File: src/rtl/mouse_pkg.sv
// Shared types and constants for the PS/2 mouse packet decoder.
package mouse_pkg;

    localparam int BYTE_WIDTH  = 8;
    localparam int DELTA_WIDTH = 9;
    localparam int WHEEL_WIDTH = 4;

    // Bit positions inside packet byte 0
    localparam int B0_LEFT   = 0;
    localparam int B0_RIGHT  = 1;
    localparam int B0_MIDDLE = 2;
    localparam int B0_SYNC   = 3;
    localparam int B0_XSIGN  = 4;
    localparam int B0_YSIGN  = 5;
    localparam int B0_XOVF   = 6;
    localparam int B0_YOVF   = 7;

    typedef enum logic [1:0] {
        WAIT_B0 = 2'd0,
        WAIT_B1 = 2'd1,
        WAIT_B2 = 2'd2,
        WAIT_B3 = 2'd3
    } mouse_rx_state_t;

    // Byte-0 fields kept after the sync bit has been checked
    typedef struct packed {
        logic y_ovf;
        logic x_ovf;
        logic y_sign;
        logic x_sign;
        logic middle;
        logic right;
        logic left;
    } mouse_b0_t;

    // Join a sign bit from byte 0 with the magnitude byte into a 9-bit two's-complement delta
    function automatic logic [DELTA_WIDTH-1:0] make_delta(input logic sign,
                                                          input logic [BYTE_WIDTH-1:0] mag);
        return {sign, mag};
    endfunction

endpackage

File: src/rtl/mouse_axis_clamp.sv
// Combinational next-position for one cursor axis: adds or subtracts a signed
// delta, saturates to [0, max], or holds the position when the axis overflowed.
module mouse_axis_clamp
    import mouse_pkg::*;
#(
    parameter int POS_WIDTH = 11
) (
    input  logic [POS_WIDTH-1:0]          pos_i,
    input  logic signed [DELTA_WIDTH-1:0] delta_i,
    input  logic [POS_WIDTH-1:0]          max_i,
    input  logic                          sub_i,
    input  logic                          hold_i,
    output logic [POS_WIDTH-1:0]          pos_o
);

    // Two guard bits: one for the carry past max, one for the sign
    localparam int W = POS_WIDTH + 2;

    logic signed [W-1:0] pos_ext;
    logic signed [W-1:0] delta_ext;
    logic signed [W-1:0] max_ext;
    logic signed [W-1:0] sum;

    assign pos_ext   = {2'b00, pos_i};
    assign delta_ext = {{(W-DELTA_WIDTH){delta_i[DELTA_WIDTH-1]}}, delta_i};
    assign max_ext   = {2'b00, max_i};

    // Add/subtract at the widened size, then saturate into the legal range
    always_comb begin
        sum   = sub_i ? (pos_ext - delta_ext) : (pos_ext + delta_ext);
        pos_o = pos_i;
        if (!hold_i) begin
            if (sum[W-1]) begin
                pos_o = '0;
            end else if (sum > max_ext) begin
                pos_o = max_i;
            end else begin
                pos_o = sum[POS_WIDTH-1:0];
            end
        end
    end

endmodule

File: src/rtl/mouse_packet_decoder.sv
// PS/2 mouse packet decoder: frames 3- or 4-byte packets, checks the byte-0
// sync bit, drops partial packets after an inter-byte timeout, and keeps a
// clamped cursor position.
module mouse_packet_decoder
    import mouse_pkg::*;
#(
    parameter int PACKET_BYTES   = 3,
    parameter int TIMEOUT_CYCLES = 50000,
    parameter int POS_WIDTH      = 11,
    parameter int X_MAX          = 639,
    parameter int Y_MAX          = 479
) (
    input  logic                   clk,
    input  logic                   rst,
    input  logic [BYTE_WIDTH-1:0]  i_byte,
    input  logic                   i_byte_valid,
    output logic                   o_valid,
    output logic                   o_left,
    output logic                   o_right,
    output logic                   o_middle,
    output logic [DELTA_WIDTH-1:0] o_dx,
    output logic [DELTA_WIDTH-1:0] o_dy,
    output logic [WHEEL_WIDTH-1:0] o_dz,
    output logic                   o_x_ovf,
    output logic                   o_y_ovf,
    output logic [POS_WIDTH-1:0]   o_x_pos,
    output logic [POS_WIDTH-1:0]   o_y_pos,
    output logic                   o_sync_err,
    output logic                   o_timeout
);

    localparam int                   CNT_W    = $clog2(TIMEOUT_CYCLES + 1);
    localparam logic [CNT_W-1:0]     CNT_LAST = CNT_W'(TIMEOUT_CYCLES - 1);
    localparam logic [POS_WIDTH-1:0] X_HOME   = POS_WIDTH'(X_MAX >> 1);
    localparam logic [POS_WIDTH-1:0] Y_HOME   = POS_WIDTH'(Y_MAX >> 1);

    if (PACKET_BYTES != 3 && PACKET_BYTES != 4) begin : g_bad_param
        $error("mouse_packet_decoder: PACKET_BYTES must be 3 or 4");
    end

    mouse_rx_state_t state_q, state_d;
    logic [CNT_W-1:0] cnt_q, cnt_d;

    logic timeout_hit;
    logic b0_cap;
    logic x_cap;
    logic pkt_done;
    logic sync_err_d;
    logic timeout_d;

    mouse_b0_t             b0_q;
    logic [BYTE_WIDTH-1:0] bx_q;
    logic [BYTE_WIDTH-1:0] y_byte;
    logic [WHEEL_WIDTH-1:0] z_nib;
    logic [DELTA_WIDTH-1:0] dx_d, dy_d;

    logic                   valid_q, sync_err_q, timeout_q;
    logic [2:0]             btn_q;
    logic [1:0]             ovf_q;
    logic [DELTA_WIDTH-1:0] dx_q, dy_q;
    logic [WHEEL_WIDTH-1:0] dz_q;

    // Index 0 is X, index 1 is Y
    logic [POS_WIDTH-1:0]   pos_q      [2];
    logic [POS_WIDTH-1:0]   axis_next  [2];
    logic [POS_WIDTH-1:0]   axis_max   [2];
    logic [DELTA_WIDTH-1:0] axis_delta [2];
    logic                   axis_sub   [2];
    logic                   axis_hold  [2];

    // A byte in the threshold cycle takes priority over the timeout
    assign timeout_hit = (state_q != WAIT_B0) && !i_byte_valid && (cnt_q == CNT_LAST);

    // State and inter-byte counter registers
    always_ff @(posedge clk) begin
        if (rst) begin
            state_q <= WAIT_B0;
            cnt_q   <= '0;
        end else begin
            state_q <= state_d;
            cnt_q   <= cnt_d;
        end
    end

    // Next state: advance one slot per byte, fall back to WAIT_B0 on timeout
    always_comb begin
        state_d = state_q;
        case (state_q)
            WAIT_B0: if (i_byte_valid && i_byte[B0_SYNC]) state_d = WAIT_B1;
            WAIT_B1: if (i_byte_valid) state_d = WAIT_B2;
            WAIT_B2: if (i_byte_valid) state_d = (PACKET_BYTES == 4) ? WAIT_B3 : WAIT_B0;
            WAIT_B3: if (i_byte_valid) state_d = WAIT_B0;
            default: state_d = WAIT_B0;
        endcase
        if (timeout_hit) begin
            state_d = WAIT_B0;
        end
        cnt_d = (i_byte_valid || state_d == WAIT_B0) ? '0 : cnt_q + CNT_W'(1);
    end

    // FSM outputs: capture enables, packet completion and error strobes
    always_comb begin
        b0_cap     = (state_q == WAIT_B0) && i_byte_valid && i_byte[B0_SYNC];
        sync_err_d = (state_q == WAIT_B0) && i_byte_valid && !i_byte[B0_SYNC];
        x_cap      = (state_q == WAIT_B1) && i_byte_valid;
        pkt_done   = i_byte_valid &&
                     (((state_q == WAIT_B2) && (PACKET_BYTES != 4)) || (state_q == WAIT_B3));
        timeout_d  = timeout_hit;
    end

    // The last byte of a packet feeds the outputs directly, so only the wheel
    // build needs to hold the Y byte until the Z byte arrives
    if (PACKET_BYTES == 4) begin : g_wheel
        logic [BYTE_WIDTH-1:0] by_q;

        // Hold Y while waiting for the wheel byte
        always_ff @(posedge clk) begin
            if (rst) begin
                by_q <= '0;
            end else if ((state_q == WAIT_B2) && i_byte_valid) begin
                by_q <= i_byte;
            end
        end

        assign y_byte = by_q;
        assign z_nib  = i_byte[WHEEL_WIDTH-1:0];
    end else begin : g_std
        assign y_byte = i_byte;
        assign z_nib  = '0;
    end

    assign dx_d = make_delta(b0_q.x_sign, bx_q);
    assign dy_d = make_delta(b0_q.y_sign, y_byte);

    // PS/2 +dy is up while screen Y grows downward, so Y subtracts
    assign axis_delta[0] = dx_d;
    assign axis_delta[1] = dy_d;
    assign axis_max[0]   = POS_WIDTH'(X_MAX);
    assign axis_max[1]   = POS_WIDTH'(Y_MAX);
    assign axis_sub[0]   = 1'b0;
    assign axis_sub[1]   = 1'b1;
    assign axis_hold[0]  = b0_q.x_ovf;
    assign axis_hold[1]  = b0_q.y_ovf;

    for (genvar gi = 0; gi < 2; gi++) begin : g_axis
        mouse_axis_clamp #(
            .POS_WIDTH (POS_WIDTH)
        ) u_clamp (
            .pos_i   (pos_q[gi]),
            .delta_i (axis_delta[gi]),
            .max_i   (axis_max[gi]),
            .sub_i   (axis_sub[gi]),
            .hold_i  (axis_hold[gi]),
            .pos_o   (axis_next[gi])
        );
    end

    // Byte capture, output registers and cursor position
    always_ff @(posedge clk) begin
        if (rst) begin
            b0_q       <= '0;
            bx_q       <= '0;
            valid_q    <= 1'b0;
            sync_err_q <= 1'b0;
            timeout_q  <= 1'b0;
            btn_q      <= '0;
            ovf_q      <= '0;
            dx_q       <= '0;
            dy_q       <= '0;
            dz_q       <= '0;
            pos_q[0]   <= X_HOME;
            pos_q[1]   <= Y_HOME;
        end else begin
            valid_q    <= pkt_done;
            sync_err_q <= sync_err_d;
            timeout_q  <= timeout_d;
            if (b0_cap) begin
                b0_q <= '{y_ovf:  i_byte[B0_YOVF],
                          x_ovf:  i_byte[B0_XOVF],
                          y_sign: i_byte[B0_YSIGN],
                          x_sign: i_byte[B0_XSIGN],
                          middle: i_byte[B0_MIDDLE],
                          right:  i_byte[B0_RIGHT],
                          left:   i_byte[B0_LEFT]};
            end
            if (x_cap) begin
                bx_q <= i_byte;
            end
            if (pkt_done) begin
                btn_q    <= {b0_q.middle, b0_q.right, b0_q.left};
                ovf_q    <= {b0_q.y_ovf, b0_q.x_ovf};
                dx_q     <= dx_d;
                dy_q     <= dy_d;
                dz_q     <= z_nib;
                pos_q[0] <= axis_next[0];
                pos_q[1] <= axis_next[1];
            end
        end
    end

    assign o_valid    = valid_q;
    assign o_left     = btn_q[0];
    assign o_right    = btn_q[1];
    assign o_middle   = btn_q[2];
    assign o_dx       = dx_q;
    assign o_dy       = dy_q;
    assign o_dz       = dz_q;
    assign o_x_ovf    = ovf_q[0];
    assign o_y_ovf    = ovf_q[1];
    assign o_x_pos    = pos_q[0];
    assign o_y_pos    = pos_q[1];
    assign o_sync_err = sync_err_q;
    assign o_timeout  = timeout_q;

endmodule

File: config.mk
export PLATFORM = ihp-sg13g2
export DESIGN_NAME = mouse_packet_decoder
export DESIGN_NICKNAME = d
export VERILOG_FILES = /design/src/rtl/mouse_pkg.sv /design/src/rtl/mouse_axis_clamp.sv /design/src/rtl/mouse_packet_decoder.sv
export SDC_FILE = /design/constraint.sdc
export NUM_CORES = 1
export LEC_CHECK = 0
export BUFFER_PORTS_ARGS = -buffer_cell sg13g2_buf_2
export CAP_MARGIN = 5
export CORE_AREA = 18 18 141 144
export DETAILED_ROUTE_END_ITERATION = 16
export DIE_AREA = 0 0 159 162
export PLACE_DENSITY = 0.9
export SETUP_SLACK_MARGIN = 0.15
export SLEW_MARGIN = 20
export SYNTH_ARGS = -nofsm -noshare
export SYNTH_HDL_FRONTEND = slang
export SYNTH_SLANG_ARGS = --single-unit
File: constraint.sdc
create_clock -name clk -period 2.55 [get_ports clk]
set_input_delay 0.255 -clock clk [delete_from_list [all_inputs] [get_ports clk]]
set_output_delay 0.255 -clock clk [all_outputs]
set_load 0.02 [all_outputs]
==> results of run 1 <==
-- cells in the final DEF, fill, tap and decap left out, types with 4 or more instances in the layout --
cell / netlist / layout
nor2_1: 61 / 61
inv_1: 26 / 41
nand2b_1: 12 / 12
xnor2_1: 21 / 21
nand2_1: 114 / 114
nand3_1: 17 / 17
buf_8: 2 / 16
nor2b_1: 10 / 10
tielo: 1 / 4
o21ai_1: 33 / 33
nor4_1: 9 / 9
and2_1: 12 / 12
or2_1: 12 / 12
dfrbpq_1: 81 / 81
buf_2: 5 / 59
nor3_1: 15 / 15
a221oi_1: 14 / 14
a21o_1: 5 / 5
buf_1: 43 / 28
nand4_1: 4 / 4
tiehi: 1 / 81
a21oi_1: 69 / 69
xor2_1: 14 / 14
or3_1: 7 / 7
-- path summary, 6_finish.rpt --
check / start / end / cells after the start
max: pos_q[0][18]$_SDFFCE_PN1P_ / pos_q[0][18]$_SDFFCE_PN1P_ / 11
min: rst / pos_q[0][20]$_SDFFCE_PP0P_ / 2
max reg2reg: pos_q[0][18]$_SDFFCE_PN1P_ / pos_q[0][18]$_SDFFCE_PN1P_ / 11
min reg2reg: state_q[0]$_SDFF_PP0_ / o_sync_err$_SDFF_PP0_ / 1
-- critical path: stages (launching register included) --
cell and delay, ps:
dfrbpq_1 270, xor2_1 160, nor3_1 260, and4_1 230, nand3_1 90, o21ai_1 90, or3_1 180, a221oi_1 130
nor4_2 260, buf_1 160, nor4_1 60, a221oi_1 110
-- kinds of logic after synthesis --
logic type             after synthesis  synth area share, %
multiplexers                         2                0.414
AND/OR/NAND/NOR                    287                 27.6
XOR/XNOR                            35                 5.80
AO/OA/AOI/OAI                      125                 14.2
buffers and inverters               78                 6.57
other                                2                0.166
flip-flops                          81                 45.3
-- metal layers --
metal   wire length, µm  vias to the layer above
Metal4             1130                        0
Metal2             9110                     1977
Metal3             6560                      196
Metal1                -                     2286
Metal5                0                        -
-- cell type report --
class                           instances  area, µm²
Fill cell                             751       5130
Clock buffer                           17        392
Inverter                               26        142
Sequential cell                        81       3970
Timing Repair Buffer                   87        738
Tie cell                               85        617
Clock inverter                         15       81.6
Multi-Input combinational cell        449       4200
-- state kept, by name, summed over array words and instances (netlist names) --
| signal | cells |
|---|---|
| o_dx | 9 |
| cnt_q | 16 |
| pos_q | 22 |
| o_sync_err | 1 |
| b0_q | 3 |
| ovf_q | 2 |
| bx_q | 8 |
| axis_delta | 2 |
| btn_q | 3 |
| o_timeout | 1 |
| axis_hold | 2 |
| o_valid | 1 |
| o_dy | 9 |
| state_q | 2 |
-- per-stage QoR --
step,worst slack [ps],power (µW),std cells
floorplan,658,1870,693
global placement,392,1890,725
detailed placement,259,1900,725
CTS,332,2740,757
global route,243,2820,760
finish,400,2730,760
-- power groups by stage --
stage,combinational [µW],clock (µW),sequential [µW]
6_report,163,840,1730
5_1_grt,180,914,1730
2_1_floorplan,126,0,1740
3_3_place_gp,151,0,1740
3_5_place_dp,157,0,1740
4_1_cts,158,861,1730
==> qor.csv, run 1 <==
stage,metric,value,unit
clocking,ctsHtreeMaxLevel,4,
outcome,violations,max-fanout violations,
clocking,cts_setup_buffers,0,
grt,use_metal3,12.2,%
floorplan,core_area,15300,µm²
detailed_routing,route.detailed.drc,0,
synthesis,synthDistinctLibCells,35,
synthesis,synth_ff_type,dfrbpq_1,
grt,globalRoutemetal4Util,0.591,%
placement,io_buffer_count,58,
hold_path,holdCritPathClass,input port to flop,
grt,gr-max-usage-layer,Metal2,
finish,postLayoutCoreUtil,66.4,%
placement,hpwlAfterDp,13000,µm
clocking,cts-root-buf,buf_4,
timing,finalClockSkew,7.62,ps
pwr,leakagePower,0.370,µW
setup_path,timing.reg2reg.setup_slack,400,ps
synthesis,synth_top_area_share,45.3,%
detailed_routing,routed_via_density,5.87,
synthesis,syn_area,8760,µm²
setup_path,cp-start-kind,flop,
synthesis,yosys_warnings,1,
setup_path,crit_arrival,2330,ps
setup_path,crit_path_end_kind,flop,
timing,drv_slew,0,
run,maxCapViolations,0,
floorplan,pin_count,63,
floorplan,initial_utilization,57.3,%
pwr,seq_power_share,63.2,%
outcome,outcome,finished with violations,
timing,whs,119,ps
clocking,post_cts_resized,0,
finish,final_layout_size_suffix_gt1_share,11.1,%
setup_path,critPathRequiredTime,2730,ps
grt,antenna_found_initial,0,
clocking,cts_made_buffers,17,
synthesis,yosysTopAreaCell,dfrbpq_1,
placement,gp_congestion,0.503,
synthesis,avgSynthCellArea,14.4,µm²
finish,num_antenna_cells,0,
grt,grt_overflow,0,
detailed_routing,wl_per_cell,22.1,µm
clocking,clk-insertion-delay-late,340,ps
floorplan,rows,33,
grt,metal2_usage,24.4,%
finish,finalInstanceArea,10100,µm²
clocking,cts_sinks,81,
floorplan,die-area,25800,µm²
synthesis,syn_inst,610,
synthesis,yosysMostFrequentCell,nand2_1,
grt,grt_pass1_vias,4241,
pwr,power.density,269,nW/µm²
pwr,clkPwrFrac,30.8,%
clocking,clk_pin_slew,40,ps
synthesis,synthTopCellsByArea,"dfrbpq_1, nand2_1, a21oi_1",
detailed_routing,num_vias,4459,
pwr,switching_share,17.2,%
clocking,hold_buffers,0,
grt,grt_pass1_wl,26700,µm
timing,fin_crit,2150,ps
timing,hold_violations,0,
finish,nets,758,
pwr,ir_worst_vdd,14.2,mV
detailed_routing,drt_pass1_iterations,4,
detailed_routing,routed_wl,16800,µm
setup_path,worst-path-max-fanout,7,
timing,setup_tns,0,ps
timing,rsz0062_at_grt,false,
grt,grt_start_max_net_pins,17,
floorplan,die_w,159,µm
floorplan,die-height,162,µm
timing,drv_fanout,1,
detailed_routing,antenna_left,0,
pwr,switching_power,470,µW
grt,grt_use_total,8.87,%
timing,relSlewSlack,81.6,%
detailed_routing,first_iter_violations,347,
placement,placed_area,9640,µm²
timing,fin_crit_sh,84.3,%
pwr,power_frac_comb,6.0,%
timing,max_freq,465,MHz
synthesis,synth_seq_area_share,45.3,%
finish,area_growth,15.8,%
clocking,clockBufferDepth,2,
pwr,cellInternalPower,2260,µW
setup_path,critPathKind,flop to flop,
synthesis,yosys_register_bits,81,
timing,tightest_slew,462,ps
synthesis,synth_common_cells,"nand2_1, dfrbpq_1, a21oi_1, nor2_1, buf_1",
timing,finalSetupViolations,0,
floorplan,tapCellCount,0,
clocking,cts_tree,done,
(Power assumes the default switching activity.)
==> run 2, diff against run 1 <==
clock period = 2.09 ns   (was 2.55 ns; I/O delays follow)
==> run 2 against run 1 <==
Effect of this change: the flow finishes with violations (max-fanout violations, negative setup slack); sequential share of layout area shrank 1.3 points; total power up 23%; sequential cell count is the same; register-to-register slack got worse by 430 ps; critical path type unchanged; first-iteration DRC count grew 15%; largest cell class unchanged; routed wire length is 11% higher; clock skew hardly changed; largest power group unchanged; cell area up 3.6%.
==> qor.csv, run 2 (same netlist as run 1, synthesis figures left out) <==
stage,metric,value,unit,change
grt,grt_pass1_wl,28600,µm,+7.1%
outcome,outcome,finished with violations,,
clocking,clk_pin_slew,40,ps,about the same
placement,hpwlAfterDp,13600,µm,+4.4%
setup_path,reg2reg_to,pos_q[0][14]$_SDFFCE_PN1P_,,
setup_path,cp-start-kind,flop,,
detailed_routing,routed_via_density,6.01,,+2.5%
run,maxCapViolations,0,,unchanged
setup_path,timing.reg2reg.setup_slack,-30,ps,-430 ps
setup_path,worst-path-max-fanout,6,,-1
grt,grt_overflow,0,,unchanged
finish,nets,794,,+4.7%
timing,max_freq,472,MHz,+1.4%
clocking,cts_tree,done,,
outcome,violations,"max-fanout violations, negative setup slack",,
timing,rsz0062_at_grt,true,,
finish,final_cell_count_no_fill,796,,+4.7%
detailed_routing,route.detailed.drc,0,,unchanged
pwr,power.density,319,nW/µm²,+19%
setup_path,critPathCapture,pos_q[0][14]$_SDFFCE_PN1P_,,
timing,setup_tns,-102,ps,-102 ps
hold_path,holdCritPathClass,input port to flop,,
timing,whs,112,ps,-6.47 ps
clocking,cts_made_buffers,17,,unchanged
finish,postLayoutCoreUtil,68.8,%,+2.4 points
finish,regMostFlops,pos_q,,
detailed_routing,drt_pass1_iterations,5,,+1
placement,placed_area,9680,µm²,+0.38%
finish,top_regs,"pos_q: 22 flops, cnt_q: 16 flops",,
timing,fin_crit_sh,101,%,+17 points
clocking,clockBufferDepth,2,,unchanged
finish,num_antenna_cells,0,,unchanged
timing,relSlewSlack,81.1,%,-0.43 points
grt,grt_use_total,9.57,%,+0.70 points
detailed_routing,wl_per_cell,23.4,µm,+5.9%
floorplan,rows,33,,unchanged
floorplan,die_w,159,µm,unchanged
clocking,cts-root-buf,buf_4,,
placement,gp_congestion,0.502,,-0.22%
timing,hold_violations,0,,unchanged
clocking,clk-insertion-delay-late,340,ps,about the same
setup_path,crit_path_end_kind,flop,,
clocking,ctsHtreeMaxLevel,4,,unchanged
floorplan,die-area,25800,µm²,unchanged
floorplan,core_area,15300,µm²,unchanged
finish,finalInstanceArea,10500,µm²,+3.6%
detailed_routing,routed_wl,18600,µm,+11%
placement,io_buffer_count,58,,unchanged
finish,final_cell_mix,"nand2_1, tiehi, dfrbpq_1, a21oi_1, buf_2",,
floorplan,die-height,162,µm,unchanged
finish,final_layout_size_suffix_gt1_share,13.3,%,+2.3 points
placement,dp.cells,730,,+0.69%
grt,grt_pass1_vias,4468,,+5.4%
setup_path,critPathKind,flop to flop,,
timing,finalClockSkew,7.59,ps,-0.0330 ps
setup_path,reg2regPathDepth,12,,+1
pwr,ir_worst_vdd,6.05,mV,-57%
timing,postLayoutSetupSlackWorst,-30.0,ps,-430 ps
detailed_routing,antenna_left,0,,unchanged
setup_path,critPathRequiredTime,2270,ps,-460 ps
pwr,leakagePower,0.351,µW,-5.2%
floorplan,pin_count,63,,unchanged
grt,antenna_found_initial,0,,unchanged
timing,finalSetupViolations,5,,+5
finish,largest_reg_flops,22,,unchanged
grt,grt_start_max_net_pins,17,,unchanged
timing,drv_fanout,1,,unchanged
detailed_routing,first_iter_violations,400,,+15%
finish,final_common_cell,nand2_1,,
finish,area_growth,19.9,%,
clocking,hold_buffers,0,,unchanged
setup_path,regToRegStartpoint,pos_q[0][11]$_SDFFCE_PN1P_,,
floorplan,initial_utilization,57.3,%,unchanged
clocking,cts_sinks,81,,unchanged
detailed_routing,num_vias,4786,,+7.3%
floorplan,tapCellCount,0,,unchanged
timing,fin_crit,2120,ps,-29.6 ps
setup_path,startpoint,pos_q[0][11]$_SDFFCE_PN1P_,,
setup_path,crit_arrival,2300,ps,-30 ps
timing,tightest_slew,473,ps,+10.9 ps
timing,drv_slew,0,,unchanged
[run 2: cell count changes in the layout (fill, tap and decap cells not counted), moves of 2 or more]
cell      change
nor4_1        -2
nor4_2        +2
buf_1        +29
dfrbpq_2      +4
nor3_1        -4
nor3_2        +4
dfrbpq_1      -4
buf_2         +6
[run 2: per-stage QoR]
step	total power (µW)	worst slack, ps
after detailed placement	2320	-12.0
after floorplan	2280	198
after global routing	3460	-184
after CTS	3350	137
final	3350	-30.0
after global placement	2310	128
[run 2: layout make-up]
class | instances | area (µm²)
clock buffer | 17 | 392
multi-input combinational | 449 | 4270
fill | 739 | 4770
timing repair buffer | 123 | 1030
clock inverter | 15 | 81.6
inverter | 26 | 142
sequential | 81 | 3980
tie | 85 | 617
[run 2: power breakdown]
group | total, µW | switching, µW | internal (µW)
logic | 217 | 140 | 76.2
clock network | 1030 | 431 | 598
registers | 2110 | 16.9 | 2090
total | 3350 | 588 | 2760
[run 2: worst min path at each step]
stage,start,to,slack [ps],depth (start not counted)
detailed placement,cnt_q[0]$_SDFF_PP0_,cnt_q[0]$_SDFF_PP0_,280,1
global route,i_byte[2],bx_q[2]$_SDFFE_PP0P_,100,3
finish,i_byte[2],bx_q[2]$_SDFFE_PP0P_,110,3
floorplan,state_q[0]$_SDFF_PP0_,o_sync_err$_SDFF_PP0_,270,1
CTS,i_byte[2],bx_q[2]$_SDFFE_PP0P_,100,3
global placement,state_q[0]$_SDFF_PP0_,o_sync_err$_SDFF_PP0_,280,1
[run 2: repair_timing]
| action | CTS | global route |
|---|---|---|
| pin swaps | 10 | 20 |
| setup buffers | 14 | 20 |
| endpoints found under the setup margin | 9 | 19 |
| gates resized for setup | 5 | 16 |
[run 2: critical path, stage by stage (launching register included)]
cell and delay (ps):
dfrbpq_2 200, nand2b_2 140, a221oi_1 230, o21ai_1 200
buf_1 110, or4_1 160, nand4_1 80, or3_1 150
buf_1 100, nor3_2 40, nor4_2 240, nor2_2 140
a221oi_1 170
[run 2: layer usage]
layer / part of all wire, % / up-vias / GRT usage, % / wire [µm]
Metal1: - / 2368 / - / -
Metal2: 53 / 2150 / 26.9 / 9890
Metal3: 39 / 266 / 12.7 / 7200
Metal4: 8.2 / 2 / 0.734 / 1520
Metal5: 0.064 / - / 0 / 12
==> run 3, diff against run 2 <==
CORE_AREA = 18 18 190 193   (was 18 18 141 144)
DIE_AREA = 0 0 208 211   (was 0 0 159 162)
PLACE_DENSITY = 0.55   (was 0.9)
REMOVE_ABC_BUFFERS = 1   (was not set)
==> run 3 against run 2 <==
Effect of this change: the run ends with max-fanout violations unresolved; register-to-register slack gained 200 ps; fmax up 10%; total power is 20% higher; sequential share of layout area is 0.82 points lower; clock skew up 3.0 ps; worst setup slack gained 200 ps; global-route usage decreased by 4.0 points; clock power is 66% higher; first-iteration DRC count down 63%; core utilization decreased by 33 points; combinational power decreased by 6%; critical path depth did not move; critical endpoint is now pos_q[0][15]$_SDFFCE_PP0P_.
==> qor.csv, run 3 (same netlist as run 1, synthesis figures left out) <==
stage,metric,value,unit,change
outcome,outcome,finished with violations,,
outcome,violations,max-fanout violations,,
setup_path,critPathRequiredTime,2260,ps,about the same
finish,num_antenna_cells,0,,unchanged
detailed_routing,routed_via_density,5.47,,-9.0%
finish,nets,782,,-1.5%
detailed_routing,antenna_left,0,,unchanged
detailed_routing,first_iter_violations,150,,-63%
finish,top_regs,"pos_q: 22 flops, cnt_q: 16 flops",,
finish,largest_reg_flops,22,,unchanged
timing,finalClockSkew,10.5,ps,+2.95 ps
timing,drv_fanout,1,,unchanged
floorplan,core_area,29800,µm²,+95%
clocking,cts_made_buffers,17,,unchanged
hold_path,hold_depth,3,,unchanged
finish,final_cell_mix,"nand2_1, tiehi, dfrbpq_1, a21oi_1, nor2_1",,
timing,max_freq,520,MHz,+10%
timing,fin_crit_sh,92.1,%,-9.4 points
setup_path,critPathKind,flop to flop,,
floorplan,pin_count,63,,unchanged
setup_path,crit_arrival,2100,ps,-200 ps
grt,grt_start_max_net_pins,17,,unchanged
setup_path,regToRegStartpoint,pos_q[0][12]$_SDFFCE_PN1P_,,
floorplan,tapCellCount,0,,unchanged
floorplan,rows,46,,+39%
detailed_routing,route.metal4.wl,150,µm,-90%
timing,finalSetupViolations,0,,-5
clocking,cts-root-buf,buf_8,,
finish,regMostFlops,pos_q,,
timing,whs,137,ps,+24.6 ps
placement,hpwlAfterDp,13700,µm,+0.56%
detailed_routing,wl_per_cell,22.7,µm,-3.2%
setup_path,reg2reg_to,pos_q[0][15]$_SDFFCE_PP0P_,,
timing,drv_slew,0,,unchanged
pwr,power.density,375,nW/µm²,+18%
placement,io_buffer_count,58,,unchanged
setup_path,cp-start-kind,flop,,
setup_path,critical-path-top-delay-family,compound AO/OA/AOI/OAI gates,,
floorplan,die-height,211,µm,+30%
grt,grt_pass1_vias,4416,,-1.2%
placement,gp_congestion,0.483,,-3.9%
setup_path,timing.reg2reg.setup_slack,170,ps,+200 ps
clocking,cts_tree,done,,
timing,postLayoutSetupSlackWorst,166,ps,+196 ps
detailed_routing,routed.top_layer,Metal4,,
finish,final_layout_size_suffix_gt1_share,12.4,%,-0.94 points
setup_path,crit_path_top_delay_cell,or3_1,,
setup_path,crit_buf_inv,2,,unchanged
floorplan,die-area,43900,µm²,+70%
detailed_routing,route.detailed.drc,0,,unchanged
grt,grt_use_total,5.60,%,-4.0 points
setup_path,startpoint,pos_q[0][12]$_SDFFCE_PN1P_,,
timing,setup_tns,0,ps,+102 ps
clocking,clk_pin_slew,30,ps,about the same
pwr,power,4030,µW,+20%
finish,area_growth,22.6,%,
detailed_routing,metal2_length,9720,µm,-1.7%
detailed_routing,metal3_length,7900,µm,+9.6%
hold_path,hold_path_end,o_dy[2]$_SDFFE_PP0P_,,
setup_path,path_cells,nand2b_2 -> a221oi_1 -> buf_1 -> o21ai_1 -> o21ai_1 -> nand4_1 -> or3_1 -> buf_1 -> nor4_2 -> a221oi_1 -> o21ai_1 -> o21ai_1,,
clocking,clk-insertion-delay-late,300,ps,-40 ps
hold_path,hold_start,i_byte[2],,
setup_path,slowest_delay,220,ps,-20 ps
pwr,leakagePower,1.23,µW,+250%
clocking,clockBufferDepth,2,,unchanged
pwr,ir_worst_vdd,8.73,mV,+44%
clocking,ctsHtreeMaxLevel,4,,unchanged
floorplan,initial_utilization,29.4,%,-28 points
grt,grt_overflow,0,,unchanged
grt,grt_pass1_wl,28100,µm,-1.7%
setup_path,worst-path-max-fanout,4,,-2
setup_path,cpMostUsedCell,o21ai_1,,
clocking,cts_sinks,81,,unchanged
timing,rsz0062_at_grt,true,,
hold_path,holdCritPathClass,input port to flop,,
timing,fin_crit,1920,ps,-196 ps
run,maxCapViolations,0,,unchanged
setup_path,crit_path_end_kind,flop,,
grt,antenna_found_initial,0,,unchanged
timing,tightest_slew,482,ps,+8.71 ps
finish,final_common_cell,nand2_1,,
placement,dp_slack,2.38,ps,+14.4 ps
setup_path,reg2regPathDepth,12,,unchanged
timing,hold_violations,0,,unchanged
floorplan,die_w,208,µm,+31%
detailed_routing,num_vias,4289,,-10%
timing,relSlewSlack,80.8,%,-0.35 points
detailed_routing,routed_wl,17800,µm,-4.6%
detailed_routing,drt_pass1_iterations,4,,-1
run 3: cell types whose count changed in the layout (fill, tap and decap cells not counted), sizes merged:
cell  delta
buf     -12
run 3: layer usage:
layer / up-vias / track usage (%)
Metal4: 0 / 0.0397
Metal2: 1917 / 13.3
Metal1: 2339 / -
Metal3: 33 / 9.36
Metal5: - / 0
run 3: how the worst max path moves through the flow:
stage	end	slack (ps)	cells after the start
5_1_grt	pos_q[0][15]$_SDFFCE_PP0P_	50	12
4_1_cts	pos_q[0][18]$_SDFFCE_PN1P_	160	12
3_3_place_gp	pos_q[0][18]$_SDFFCE_PN1P_	50	13
6_report	pos_q[0][15]$_SDFFCE_PP0P_	170	12
3_5_place_dp	pos_q[0][18]$_SDFFCE_PN1P_	2	12
2_1_floorplan	pos_q[0][18]$_SDFFCE_PN1P_	90	10
run 3: worst register-to-register path, stage by stage (launching register included):
cell and delay, ps:
dfrbpq_2 190, nand2b_2 110, a221oi_1 210, buf_1 120, o21ai_1 110, o21ai_1 120, nand4_1 160, or3_1 220
buf_1 100, nor4_2 100, a221oi_1 160, o21ai_1 140, o21ai_1 60
run 3: layout make-up:
type / count / area (µm²)
fill: 1961 / 19100
multi-input combinational: 449 / 4250
sequential: 81 / 3980
timing repair buffer: 111 / 922
clock buffer: 17 / 749
tie: 85 / 617
inverter: 26 / 142
clock inverter: 15 / 81.6
run 3: per-stage QoR:
step | cell area (µm²) | cells | util [%]
after floorplan | 8930 | 641 | -
after global placement | 9730 | 738 | 32.7
after detailed placement | 9730 | 738 | 32.7
after CTS | 10600 | 776 | 35.6
after global routing | 10700 | 784 | 36.0
final | 10700 | 784 | 36.0
run 3: power breakdown:
group | switching [µW] | internal [µW]
clock network | 544 | 1170
logic | 132 | 72.7
registers | 17.4 | 2090
total | 694 | 3330
run 3: timing repair:
| action | in CTS | in global routing |
|---|---|---|
| pin swaps | 7 | 15 |
| setup endpoints to repair | 9 | 10 |
| setup buffers | 6 | 8 |
| gates resized for setup | 4 | 11 |
| hold buffers | 0 | 0 |
